===== src/rtl/mac_job_sequencer_if.sv =====
// Job, operand, datapath-control and result signals of the MAC job sequencer.
// Latency: none; this is wiring only.
// Backpressure: start/in/out handshakes are valid/ready; the sequencer owns the ready side of start and in.
interface mac_job_sequencer_if #(
  parameter int MAC_CONF_WIDTH = 4,
  parameter int LEN_WIDTH      = 16
);
  logic                      start_valid;
  logic                      start_ready;
  logic [MAC_CONF_WIDTH-1:0] start_cfg;
  logic [LEN_WIDTH-1:0]      start_len;
  logic                      in_valid;
  logic                      in_ready;
  logic                      dp_en;
  logic [MAC_CONF_WIDTH-1:0] dp_cfg;
  logic                      dp_acc_clr;
  logic                      dp_acc_en;
  logic                      out_valid;
  logic                      out_ready;
  logic                      busy;
  logic [LEN_WIDTH-1:0]      beat_count;

  // Host / stream front-end side.
  modport master (
    output start_valid, start_cfg, start_len, in_valid, out_ready,
    input  start_ready, in_ready, dp_en, dp_cfg, dp_acc_clr, dp_acc_en,
           out_valid, busy, beat_count
  );

  // Sequencer side.
  modport slave (
    input  start_valid, start_cfg, start_len, in_valid, out_ready,
    output start_ready, in_ready, dp_en, dp_cfg, dp_acc_clr, dp_acc_en,
           out_valid, busy, beat_count
  );
endinterface


===== src/rtl/mac_job_sequencer.sv =====
// Sequences one MAC job at a time: latch cfg/len, admit beats, track them through the pipe, present result.
// Latency: start -> clear 1 cycle, first beat admitted 2 cycles after start, result PIPE_DEPTH+1 cycles after last beat.
// Backpressure: in_valid low inserts bubbles; out_valid holds until out_ready; no new job while a result is pending.
module mac_job_sequencer #(
  parameter int MAC_CONF_WIDTH = 4,
  parameter int LEN_WIDTH      = 16,
  parameter int PIPE_DEPTH     = 3
) (
  input  logic                 clk,
  input  logic                 rst,
  mac_job_sequencer_if.slave   seq_if
);

  typedef enum logic [2:0] {
    IDLE  = 3'd0,
    LOAD  = 3'd1,
    RUN   = 3'd2,
    DRAIN = 3'd3,
    DONE  = 3'd4
  } state_e;

  state_e                    state_q, state_d;
  logic [MAC_CONF_WIDTH-1:0] cfg_q;
  logic [LEN_WIDTH-1:0]      len_q, len_d;
  logic [LEN_WIDTH-1:0]      cnt_q;
  logic [PIPE_DEPTH-1:0]     vld_q, vld_d;

  logic start_rdy;
  logic in_rdy;
  logic start_hs;
  logic issue;
  logic last_beat;
  logic dp_en_c;
  logic acc_clr_c;
  logic out_vld_c;

  // Ready signals are pure state decodes so no valid input can loop back into them.
  assign start_rdy = (state_q == IDLE);
  assign in_rdy    = (state_q == RUN);
  assign start_hs  = seq_if.start_valid & start_rdy;
  assign issue     = seq_if.in_valid & in_rdy;
  assign last_beat = (cnt_q == (len_q - LEN_WIDTH'(1)));

  // A mul job produces a single product, so it admits at most one beat.
  always_comb begin
    len_d = seq_if.start_len;
    if (!seq_if.start_cfg[2]) begin
      len_d = (seq_if.start_len != '0) ? LEN_WIDTH'(1) : '0;
    end
  end

  // Beat-occupancy shift register: one bit per pipeline stage, bubbles shift through as zeros.
  generate
    if (PIPE_DEPTH == 1) begin : g_vld_one
      always_comb vld_d = issue;
    end else begin : g_vld_many
      always_comb vld_d = {vld_q[PIPE_DEPTH-2:0], issue};
    end
  endgenerate

  // State register.
  always_ff @(posedge clk) begin
    if (rst) begin
      state_q <= IDLE;
    end else begin
      state_q <= state_d;
    end
  end

  // Next-state and per-state control decode.
  always_comb begin
    state_d   = state_q;
    dp_en_c   = 1'b0;
    acc_clr_c = 1'b0;
    out_vld_c = 1'b0;
    case (state_q)
      IDLE: begin
        if (start_hs) state_d = LOAD;
      end
      LOAD: begin
        acc_clr_c = 1'b1;
        state_d   = (len_q == '0) ? DRAIN : RUN;
      end
      RUN: begin
        dp_en_c = 1'b1;
        if (issue && last_beat) state_d = DRAIN;
      end
      DRAIN: begin
        dp_en_c = 1'b1;
        // Leave once the beat being captured this cycle is the last one in the pipe.
        if (vld_d == '0) state_d = DONE;
      end
      DONE: begin
        out_vld_c = 1'b1;
        if (seq_if.out_ready) state_d = IDLE;
      end
      default: state_d = IDLE;
    endcase
  end

  // Job registers: cfg/len latch only on a start handshake so cfg is frozen while data is in flight.
  always_ff @(posedge clk) begin
    if (rst) begin
      cfg_q <= '0;
      len_q <= '0;
      cnt_q <= '0;
      vld_q <= '0;
    end else begin
      vld_q <= vld_d;
      if (start_hs) begin
        cfg_q <= seq_if.start_cfg;
        len_q <= len_d;
        cnt_q <= '0;
      end else if (issue) begin
        cnt_q <= cnt_q + LEN_WIDTH'(1);
      end
    end
  end

  assign seq_if.start_ready = start_rdy;
  assign seq_if.in_ready    = in_rdy;
  assign seq_if.dp_en       = dp_en_c;
  assign seq_if.dp_cfg      = cfg_q;
  assign seq_if.dp_acc_clr  = acc_clr_c;
  assign seq_if.dp_acc_en   = vld_q[PIPE_DEPTH-1];
  assign seq_if.out_valid   = out_vld_c;
  assign seq_if.busy        = (state_q != IDLE);
  assign seq_if.beat_count  = cnt_q;

endmodule


===== src/flat_wrapper.sv =====
// flat-port wrapper written by rule: the top's interface ports become plain ports
module mac_job_sequencer_flat 
#(
  parameter int MAC_CONF_WIDTH = 4,
  parameter int LEN_WIDTH      = 16,
  parameter int PIPE_DEPTH     = 3
)
  (clk, rst, seq_if_start_valid, seq_if_start_cfg, seq_if_start_len, seq_if_in_valid, seq_if_out_ready, seq_if_start_ready, seq_if_in_ready, seq_if_dp_en, seq_if_dp_cfg, seq_if_dp_acc_clr, seq_if_dp_acc_en, seq_if_out_valid, seq_if_busy, seq_if_beat_count);
  mac_job_sequencer_if #(.MAC_CONF_WIDTH(MAC_CONF_WIDTH), .LEN_WIDTH(LEN_WIDTH)) seq_if_i ();
  input  logic clk;
  input  logic rst;
  input wire logic [$bits(seq_if_i.start_valid)-1:0] seq_if_start_valid;
  input wire logic [$bits(seq_if_i.start_cfg)-1:0] seq_if_start_cfg;
  input wire logic [$bits(seq_if_i.start_len)-1:0] seq_if_start_len;
  input wire logic [$bits(seq_if_i.in_valid)-1:0] seq_if_in_valid;
  input wire logic [$bits(seq_if_i.out_ready)-1:0] seq_if_out_ready;
  output wire logic [$bits(seq_if_i.start_ready)-1:0] seq_if_start_ready;
  output wire logic [$bits(seq_if_i.in_ready)-1:0] seq_if_in_ready;
  output wire logic [$bits(seq_if_i.dp_en)-1:0] seq_if_dp_en;
  output wire logic [$bits(seq_if_i.dp_cfg)-1:0] seq_if_dp_cfg;
  output wire logic [$bits(seq_if_i.dp_acc_clr)-1:0] seq_if_dp_acc_clr;
  output wire logic [$bits(seq_if_i.dp_acc_en)-1:0] seq_if_dp_acc_en;
  output wire logic [$bits(seq_if_i.out_valid)-1:0] seq_if_out_valid;
  output wire logic [$bits(seq_if_i.busy)-1:0] seq_if_busy;
  output wire logic [$bits(seq_if_i.beat_count)-1:0] seq_if_beat_count;
  assign seq_if_i.start_valid = seq_if_start_valid;
  assign seq_if_i.start_cfg = seq_if_start_cfg;
  assign seq_if_i.start_len = seq_if_start_len;
  assign seq_if_i.in_valid = seq_if_in_valid;
  assign seq_if_i.out_ready = seq_if_out_ready;
  assign seq_if_start_ready = seq_if_i.start_ready;
  assign seq_if_in_ready = seq_if_i.in_ready;
  assign seq_if_dp_en = seq_if_i.dp_en;
  assign seq_if_dp_cfg = seq_if_i.dp_cfg;
  assign seq_if_dp_acc_clr = seq_if_i.dp_acc_clr;
  assign seq_if_dp_acc_en = seq_if_i.dp_acc_en;
  assign seq_if_out_valid = seq_if_i.out_valid;
  assign seq_if_busy = seq_if_i.busy;
  assign seq_if_beat_count = seq_if_i.beat_count;
  mac_job_sequencer #(.MAC_CONF_WIDTH(MAC_CONF_WIDTH), .LEN_WIDTH(LEN_WIDTH), .PIPE_DEPTH(PIPE_DEPTH)) u_core (.clk(clk), .rst(rst), .seq_if(seq_if_i));
endmodule

===== config.mk =====
export PLATFORM = ihp-sg13g2
export DESIGN_NAME = mac_job_sequencer_flat
export DESIGN_NICKNAME = d
export VERILOG_FILES = /design/src/rtl/mac_job_sequencer_if.sv /design/src/rtl/mac_job_sequencer.sv /design/src/flat_wrapper.sv
export SDC_FILE = /design/constraint.sdc
export NUM_CORES = 1
export LEC_CHECK = 0
export ABC_AREA = 1
export BUFFER_PORTS_ARGS = -buffer_cell sg13g2_buf_2
export CAP_MARGIN = 40
export CORE_MARGIN = 20
export CORE_UTILIZATION = 25
export CTS_BUF_LIST = sg13g2_buf_16
export DETAILED_ROUTE_END_ITERATION = 6
export HOLD_SLACK_MARGIN = 0.1
export PLACE_DENSITY = 0.52
export SLEW_MARGIN = 10
export SYNTH_ARGS = -nofsm -noshare
export SYNTH_HDL_FRONTEND = slang
export SYNTH_SLANG_ARGS = --single-unit

===== constraint.sdc =====
create_clock -name clk -period 2.2 [get_ports clk]
set_clock_uncertainty 0.2 [all_clocks]
set_input_delay 0.22 -clock clk [delete_from_list [all_inputs] [get_ports clk]]
set_output_delay 0.22 -clock clk [all_outputs]
set_load 0.05 [all_outputs]

==> metrics.txt, run 1 <==
num ports=52; Max Freq=0.4999 GHz; Congestion Overflow GR=0; DR pass1 iterations=4; Syn Area/Cell=13.78 µm²; Post-route DRC=0; Post-Route WL=8941 µm; vias in the first global route=2305; R2R Path End=u_core.seq_if.beat_count[15]$_SDFFE_PP0P_; Static Leak=669.7 nW; commonest non-fill, non-tap cell in the layout=nand2_1; maximum clock insertion buffer count=2; cell breakdown of the critical path=nor2_2, nand2_2, nor2b_2, nand3_1, nor2b_2, nand2_2, nor2_2, nand2_2, nor2b_2, nand2_2, nor2_2, nand2_2, nor2_2, nand2_2, nor2_2, nand2_2, nor2_2, o21ai_1, a21oi_1; Seq/Total Area, Yosys=48.15%; HP Class=flop to flop; H-tree lvl count=3; wire per inst=19.56 µm; Ys Warns=1; Slew Limit Headroom=88.20%; synthesis-stage register bit count=42; CTS Buf Count=9; Detail Route Antenna Nets=0; Hold Violations, Final=0; Required @ worst endpoint=2.04 ns; routed vias/inst=4.875; final period utilization=90.93%; Crit. Startpoint=u_core.state_q[2]$_SDFFE_PP0P_; Net count, final=478; Worst IR Drop VDD=0.01429 V; CTS tree=done; top_reg_cell synth=dfrbpq_1; largest net degree at the start of global routing=9; status=complete, no violations; share of cells above drive strength 1=19.04%; initial antenna violation count=0; dominant cell type by area after synthesis=dfrbpq_1; Pwr Density=408.8 nW/µm²; setup ws final=0.1996 ns; worst skew pair latency=0.16 ns; R2R setup slack=0.20 ns; CP peak stage delay=0.21 ns; Worst EP arrival=1.84 ns; crit end category=flop; DR WL Metal3=3733 µm; clock-pin slew on the worst setup and hold paths=0.02 ns; Syn Inst Count=310; setup violators final=0; Starting DRT DRC Count=75; Setup CP Type=flop to flop; Synth cell types=22; DP HPWL=7110 µm; Area contributors post-synth=dfrbpq_1, nand2_1, inv_1; Hold Crit Depth=2; Area growth syn-to-layout=41.02%; vias post-DR=2228; total placed cells including tap cells=403; DR WL Metal4=134 µm; Tap Cells=0; diode count=0; Total Power=2.463 mW; Root Driver=buf_16; Chip Height=170.7 µm; Syn Std Cell Area=4273 µm²; most frequent CP cell=nand2_2; r2r startpoint=u_core.state_q[2]$_SDFFE_PP0P_; max-fanout violation count=0; hold_sp=u_core.len_q[3]$_SDFFE_PP0P_; top cell type's share of synthesized area=48.15%; row cnt=33; CP startpoint kind=flop; Least-Margin Pin Slew=0.2958 ns; Initial Utilization=26.24%; Final Critical Period=2.000 ns; final core occ=37.00%; first-pass GRT wire length=13930 µm; Final Non-Filler Cells=457; clock sink count=42; highest net fanout along the worst path=5; Die Wd=170.7 µm; Die ar.=29150 µm²; CP max stage cell=dfrbpq_2; Placement Setup Slack=0.1665 ns; MaxCap Viol Count=0; Worst Hold End=u_core.len_q[3]$_SDFFE_PP0P_; Metal2 wire length=5073 µm; PortBufs=51; GR Util All Layers=4.337%; Worst Reg-to-Reg Cells=19; most frequent cells in the layout=nand2_1, inv_1, buf_2, tiehi, dfrbpq_1; routability cong.=0.4965; Slew Viols, Final=0; core area=16290 µm²
==> critical path, delay by kind of cell (launching register included) <==
kind | cells | cell delay [ns]
simple gates | 17 | 1.36
flops | 1 | 0.21
compound gates | 2 | 0.12
==> kinds of logic (layout without fill, tap and decap cells) <==
group	after synthesis	after routing	share of synthesized area, %
xor gates and xnor gates	13	13	4.416
AOI/OAI and AO/OA	33	33	7.176
other	1	42	0.1699
DFF	42	42	48.15
and+or+nand+nor	164	164	32.65
buffers and inverters	57	163	7.431
==> layout make-up <==
cell class	instances	area, µm²
clock buffer	9	408.2
timing repair buffer	95	1022
fill	1072	10260
clock inverter	6	32.66
inverter	53	288.5
multi-input combinational	210	1909
tie	42	304.8
sequential	42	2061
==> power breakdown <==
part	internal, mW	switching (mW)
clock network	0.602	0.258
logic	0.183	0.291
registers	1.10	0.0277
total	1.89	0.576
==> timing repair <==
item,4_1_cts,5_1_grt
hold buffers,26,0
resized for setup,0,5
hold endpoints to repair,25,0
setup buffers,0,14
setup endpoints to repair,0,4
==> stage by stage <==
stage,setup TNS (ns),hold WS [ns],instance area [µm²]
floorplan,0,0.04885,4578
global route,-0.01755,0.1287,6026
finish,0,0.1080,6026
global placement,0,0.06441,5048
detailed placement,0,0.06547,5048
CTS,0,0.1137,5913
==> routing by layer <==
layer | vias up | share of wire, % | global-route usage (%)
Metal1 | 1268 | - | -
Metal2 | 936 | 57 | 11.25
Metal3 | 24 | 42 | 6.639
Metal4 | 0 | 1.5 | 0
Metal5 | - | 0 | 0
==> cell usage after synthesis (2+ instances only) <==
| master | instances |
|---|---|
| o21ai_1 | 22 |
| nand4_1 | 5 |
| nor3_2 | 3 |
| nor2_1 | 33 |
| nand3_1 | 14 |
| inv_1 | 53 |
| nor2b_2 | 3 |
| a21oi_1 | 9 |
| nor4_1 | 2 |
| nor2_2 | 9 |
| nand2_1 | 61 |
| xnor2_1 | 12 |
| dfrbpq_1 | 42 |
| buf_1 | 4 |
| nand2_2 | 7 |
| nor3_1 | 22 |
| a21o_1 | 2 |
| nor2b_1 | 3 |
==> registers in the layout (all words and copies together) (netlist names) <==
register and count:
u_core.seq_if.beat_count 16, u_core.seq_if.dp_cfg 4, u_core.state_q 3, u_core.len_q 16, u_core.vld_q 3
==> how the worst max path moves through the flow <==
| stage | slack (ns) | depth (start not counted) | to |
|---|---|---|---|
| floorplan | 0.03 | 9 | u_core.seq_if.beat_count[11]$_SDFFE_PP0P_ |
| global placement | 0.19 | 19 | u_core.seq_if.beat_count[15]$_SDFFE_PP0P_ |
| detailed placement | 0.17 | 15 | u_core.state_q[0]$_SDFFE_PP0P_ |
| CTS | 0.001 | 19 | u_core.seq_if.beat_count[15]$_SDFFE_PP0P_ |
| global route | -0.02 | 19 | u_core.seq_if.beat_count[15]$_SDFFE_PP0P_ |
| finish | 0.20 | 19 | u_core.seq_if.beat_count[15]$_SDFFE_PP0P_ |
Power figures use the tool's default switching activity.
==> inputs of run 2 (changes only) <==
GPL_ROUTABILITY_DRIVEN = 0   (was unset)
HOLD_SLACK_MARGIN = 0.15   (was 0.1)
SETUP_SLACK_MARGIN = 0.5   (was unset)
==> metrics.txt, run 2 (same netlist as run 1, synthesis figures left out) <==
status=complete, no violations; routed vias/inst=4.700; final period utilization=92.21%; diode count=0; wire per inst=19.04 µm; Metal3 usage=7.145%; core area=16290 µm²; Slew Viols, Final=0; Pwr Density=365.3 nW/µm²; DP HPWL=7031 µm; cell breakdown of the critical path=nor2_2, nand2_2, nor2b_2, nand3_1, nor2b_2, buf_1, buf_1, buf_1, buf_1, buf_1, buf_1, buf_1, buf_1, buf_1, buf_1, buf_2, buf_1, buf_1, buf_1, buf_2, nor2_2, nor3_2; Worst EP arrival=1.86 ns; DR pass1 iterations=4; cell family with most CP delay=buffers and inverters; CP peak stage delay=0.19 ns; commonest non-fill, non-tap cell in the layout=buf_1; Worst IR Drop VDD=0.009957 V; Die ar.=29150 µm²; highest net fanout along the worst path=4; Congestion Overflow GR=0; share of cells above drive strength 1=25.97%; worst skew pair latency=0.16 ns; Root Driver=buf_16; setup violators final=0; most frequent cells in the layout=buf_1, buf_2, inv_1, nand2_1, dlygate4sd3_1; most frequent CP cell=buf_1; Detail Route Antenna Nets=0; Static Leak=621.0 nW; Post-route DRC=0; CP max stage cell=dfrbpq_2; clock-pin slew on the worst setup and hold paths=0.02 ns; Area growth syn-to-layout=66.11%; maximum clock insertion buffer count=2; RSZ-0062 raised after global routing=yes; Crit. Startpoint=u_core.state_q[2]$_SDFFE_PP0P_; Setup CP Type=flop to flop; PortBufs=51; num ports=52; CP startpoint kind=flop; CTS Buf Count=9; Tap Cells=0; max-fanout violation count=0; Metal2 GRT Util=12.62%; Initial Utilization=26.24%; Total Power=2.593 mW; vias in the first global route=2616; GR Util All Layers=4.811%; # fillers=1010; initial antenna violation count=0; Chip Height=170.7 µm; setup ws final=0.1714 ns; H-tree lvl count=3; MaxCap Viol Count=0; hold_sp=u_core.seq_if.beat_count[12]$_SDFFE_PP0P_; CTS tree=done; Least-Margin Pin Slew=0.2655 ns; Buf+Inv Stages, Crit Path=15; Fin Setup TNS=0 ns; vias post-DR=2552; Placement Setup Slack=0.1784 ns; Max Freq=0.4930 GHz; HP Class=flop to flop; routing usage on Metal4=0.1418%; total placed cells including tap cells=405; final core occ=43.58%; most crowded layer after global routing=Metal2; clock sink count=42; Net count, final=564; first-pass GRT wire length=15670 µm; crit end category=flop; Slew Limit Headroom=89.41%; Hold Violations, Final=0; Required @ worst endpoint=2.03 ns; Starting DRT DRC Count=83; Die Wd=170.7 µm; Final Critical Period=2.029 ns; largest net degree at the start of global routing=9; row cnt=33; Post-Route WL=10340 µm; r2r startpoint=u_core.state_q[2]$_SDFFE_PP0P_; Final Non-Filler Cells=543
run 2: repair_timing:
| item | CTS | global route |
|---|---|---|
| setup buffers | 55 | 20 |
| endpoints found under the hold margin | 35 | 0 |
| pin swaps | 22 | 23 |
| resized for setup | 12 | 43 |
| hold buffers | 48 | 0 |
| setup endpoints to repair | 6 | 32 |
run 2: where the power goes:
group	total [mW]	switching [mW]	internal [mW]
Clock	0.852	0.250	0.602
Sequential	1.13	0.0244	1.10
Combinational	0.612	0.336	0.277
Total	2.59	0.610	1.98
run 2: worst paths after layout:
path	depth (start not counted)	endpoint	slack (ns)
setup / recovery	22	u_core.seq_if.beat_count[3]$_SDFFE_PP0P_	0.17
hold / removal	2	u_core.seq_if.beat_count[12]$_SDFFE_PP0P_	0.15
setup reg to reg	22	u_core.seq_if.beat_count[3]$_SDFFE_PP0P_	0.17
hold reg to reg	2	u_core.seq_if.beat_count[12]$_SDFFE_PP0P_	0.15
run 2: final cells by class:
class | count | area (µm²) | area share (%)
Sequential cell | 42 | 2070 | 29.17
Multi-Input combinational cell | 210 | 2032 | 28.63
Timing Repair Buffer | 181 | 1934 | 27.25
Clock buffer | 9 | 408.2 | 5.752
Inverter | 53 | 315.7 | 4.448
Tie cell | 42 | 304.8 | 4.294
Clock inverter | 6 | 32.66 | 0.4601
run 2: worst min-delay path, stage by stage (launching register included):
cell and delay [ns]:
dfrbpq_1 0.20, nor2_2 0.07, nor3_2 0.04
run 2: routing by layer:
layer / vias to the layer above / routed length [µm]
Metal1: 1429 / -
Metal2: 1074 / 5837
Metal3: 44 / 4134
Metal4: 5 / 344
Metal5: - / 21
run 2: metrics by stage:
step	cell area, µm²	hold WS [ns]
after global routing	7098	0.1600
after global placement	5088	0.06470
after detailed placement	5088	0.07119
after CTS	6764	0.1526
final	7098	0.1458
after floorplan	4603	0.04885
==> inputs of run 3 (changes only) <==
CORE_UTILIZATION = 31   (was 25)
PLACE_DENSITY = 0.6   (was 0.52)
==> metrics.txt, run 3 (same netlist as run 1, synthesis figures left out) <==
share of cells above drive strength 1=24.51%; num ports=52; Starting DRT DRC Count=98; Total Power=2.618 mW; commonest non-fill, non-tap cell in the layout=buf_1; R2R setup slack=0.10 ns; Hold Violations, Final=0; GR Util All Layers=5.890%; max-fanout violation count=0; Worst Reg-to-Reg Cells=22; Chip Height=157.4 µm; Hold Crit Depth=2; RSZ-0062 raised after global routing=yes; final period utilization=95.37%; DR WL Metal4=393 µm; DP HPWL=6841 µm; Slew Viols, Final=0; clock sink count=42; core area=13280 µm²; H-tree lvl count=3; Post-route DRC=0; Post-Route WL=11250 µm; DR WL Metal3=4128 µm; Tap Cells=0; Metal2 wire length=6727 µm; worst skew pair latency=0.16 ns; diode count=0; row cnt=30; end of the critical path=u_core.seq_if.beat_count[3]$_SDFFE_PP0P_; DR pass1 iterations=4; Area growth syn-to-layout=67.81%; Setup CP Type=flop to flop; # fillers=753; status=complete, no violations; Detail Route Antenna Nets=0; most frequent cells in the layout=buf_1, buf_2, nand2_1, inv_1, dlygate4sd3_1; setup violators final=0; HP Class=flop to flop; initial antenna violation count=0; Worst IR Drop VDD=0.006566 V; largest net degree at the start of global routing=9; Crit. Startpoint=u_core.state_q[2]$_SDFFE_PP0P_; Root Driver=buf_16; Slew Limit Headroom=89.15%; first-pass GRT wire length=16080 µm; Least-Margin Pin Slew=0.2722 ns; Max Freq=0.4766 GHz; vias post-DR=2793; Net count, final=584; CTS tree=done; Static Leak=433.2 nW; CTS Buf Count=9; Hold Worst Slack=0.1511 ns; Final Critical Period=2.098 ns; Required @ worst endpoint=2.04 ns; crit end category=flop; clock-pin slew on the worst setup and hold paths=0.02 ns; R2R Path End=u_core.seq_if.beat_count[3]$_SDFFE_PP0P_; Congestion Overflow GR=0; Pwr Density=365.1 nW/µm²; highest net fanout along the worst path=4; Die ar.=24780 µm²; Worst EP arrival=1.93 ns; MaxCap Viol Count=0; PortBufs=51; wire per inst=19.98 µm; routed vias/inst=4.961; vias in the first global route=2677; CP startpoint kind=flop; Die Wd=157.4 µm; maximum clock insertion buffer count=2; r2r startpoint=u_core.state_q[2]$_SDFFE_PP0P_; Initial Utilization=32.17%
## run 3: changes by cell type in the layout (fill, tap and decap cells not counted), moves of 2 or more
| cell | previous run | this run |
|---|---|---|
| nor3_2 | 11 | 13 |
| nor3_1 | 14 | 12 |
| nor2_2 | 21 | 18 |
| nand2_2 | 18 | 11 |
| dlygate4sd1_1 | 0 | 2 |
| nand2_1 | 50 | 57 |
| dlygate4sd3_1 | 47 | 44 |
| inv_2 | 5 | 7 |
| buf_8 | 4 | 2 |
| buf_1 | 68 | 85 |
| buf_2 | 59 | 66 |
| nor2_1 | 21 | 24 |
## run 3: cell type report
class | count | area [µm²] | area share (%)
Inverter | 53 | 306.6 | 4.276
Tie cell | 42 | 304.8 | 4.251
Clock buffer | 9 | 408.2 | 5.693
Sequential cell | 42 | 2068 | 28.85
Timing Repair Buffer | 201 | 2039 | 28.44
Multi-Input combinational cell | 210 | 2010 | 28.04
Clock inverter | 6 | 32.66 | 0.4555
## run 3: routing by layer
layer / global-route usage (%) / share of wire (%) / vias to the layer above
Metal2: 16.29 / 60 / 1238
Metal3: 8.235 / 37 / 84
Metal4: 0 / 3.5 / 0
Metal1: - / - / 1471
Metal5: 0 / 0 / -
## run 3: what timing repair did
| action | CTS | global route |
|---|---|---|
| cloned | 0 | 0 |
| endpoints found under the setup margin | 6 | 20 |
| hold buffers | 50 | 0 |
| setup buffers | 56 | 37 |
| gates resized for setup | 10 | 49 |
| hold endpoints to repair | 35 | 0 |
| pin swaps | 16 | 25 |
## run 3: worst max-delay path, cell delays in order, from the launching register on
cell and delay [ns]:
dfrbpq_2 0.20, nor2_2 0.07, nand2_2 0.06, nor2b_2 0.06, nand3_1 0.11, nor2b_2 0.08
buf_1 0.09, buf_1 0.08, buf_1 0.08, buf_2 0.08, buf_1 0.06, buf_1 0.06
buf_1 0.07, buf_1 0.08, buf_1 0.07, buf_1 0.07, buf_1 0.08, buf_1 0.07
buf_1 0.06, buf_1 0.07, buf_2 0.08, nor2_2 0.03, nor3_2 0.06
## run 3: stage by stage
step	worst slack, ns	utilization, %	setup TNS, ns	instances	cell area (µm²)
CTS	0.2787	51.16	0	526	6795
detailed placement	0.1970	38.31	0	405	5088
global placement	0.2121	38.31	0	405	5088
global route	-0.01091	53.99	-0.01229	563	7171
finish	0.1019	53.99	0	563	7171
floorplan	0.3257	-	0	351	4603
## run 3: worst min-delay path by stage
stage | startpoint | end | slack (ns)
finish | u_core.len_q[11]$_SDFFE_PP0P_ | u_core.len_q[11]$_SDFFE_PP0P_ | 0.15
global route | u_core.seq_if.beat_count[3]$_SDFFE_PP0P_ | u_core.seq_if.beat_count[3]$_SDFFE_PP0P_ | 0.17
CTS | u_core.len_q[11]$_SDFFE_PP0P_ | u_core.len_q[11]$_SDFFE_PP0P_ | 0.15
detailed placement | u_core.vld_q[1]$_SDFF_PP0_ | u_core.vld_q[2]$_SDFF_PP0_ | 0.06
global placement | u_core.vld_q[1]$_SDFF_PP0_ | u_core.vld_q[2]$_SDFF_PP0_ | 0.06
floorplan | u_core.vld_q[1]$_SDFF_PP0_ | u_core.vld_q[2]$_SDFF_PP0_ | 0.05
## run 3: power by group
group | switching [mW] | internal [mW]
clock network | 0.261 | 0.602
logic | 0.346 | 0.278
registers | 0.0268 | 1.10
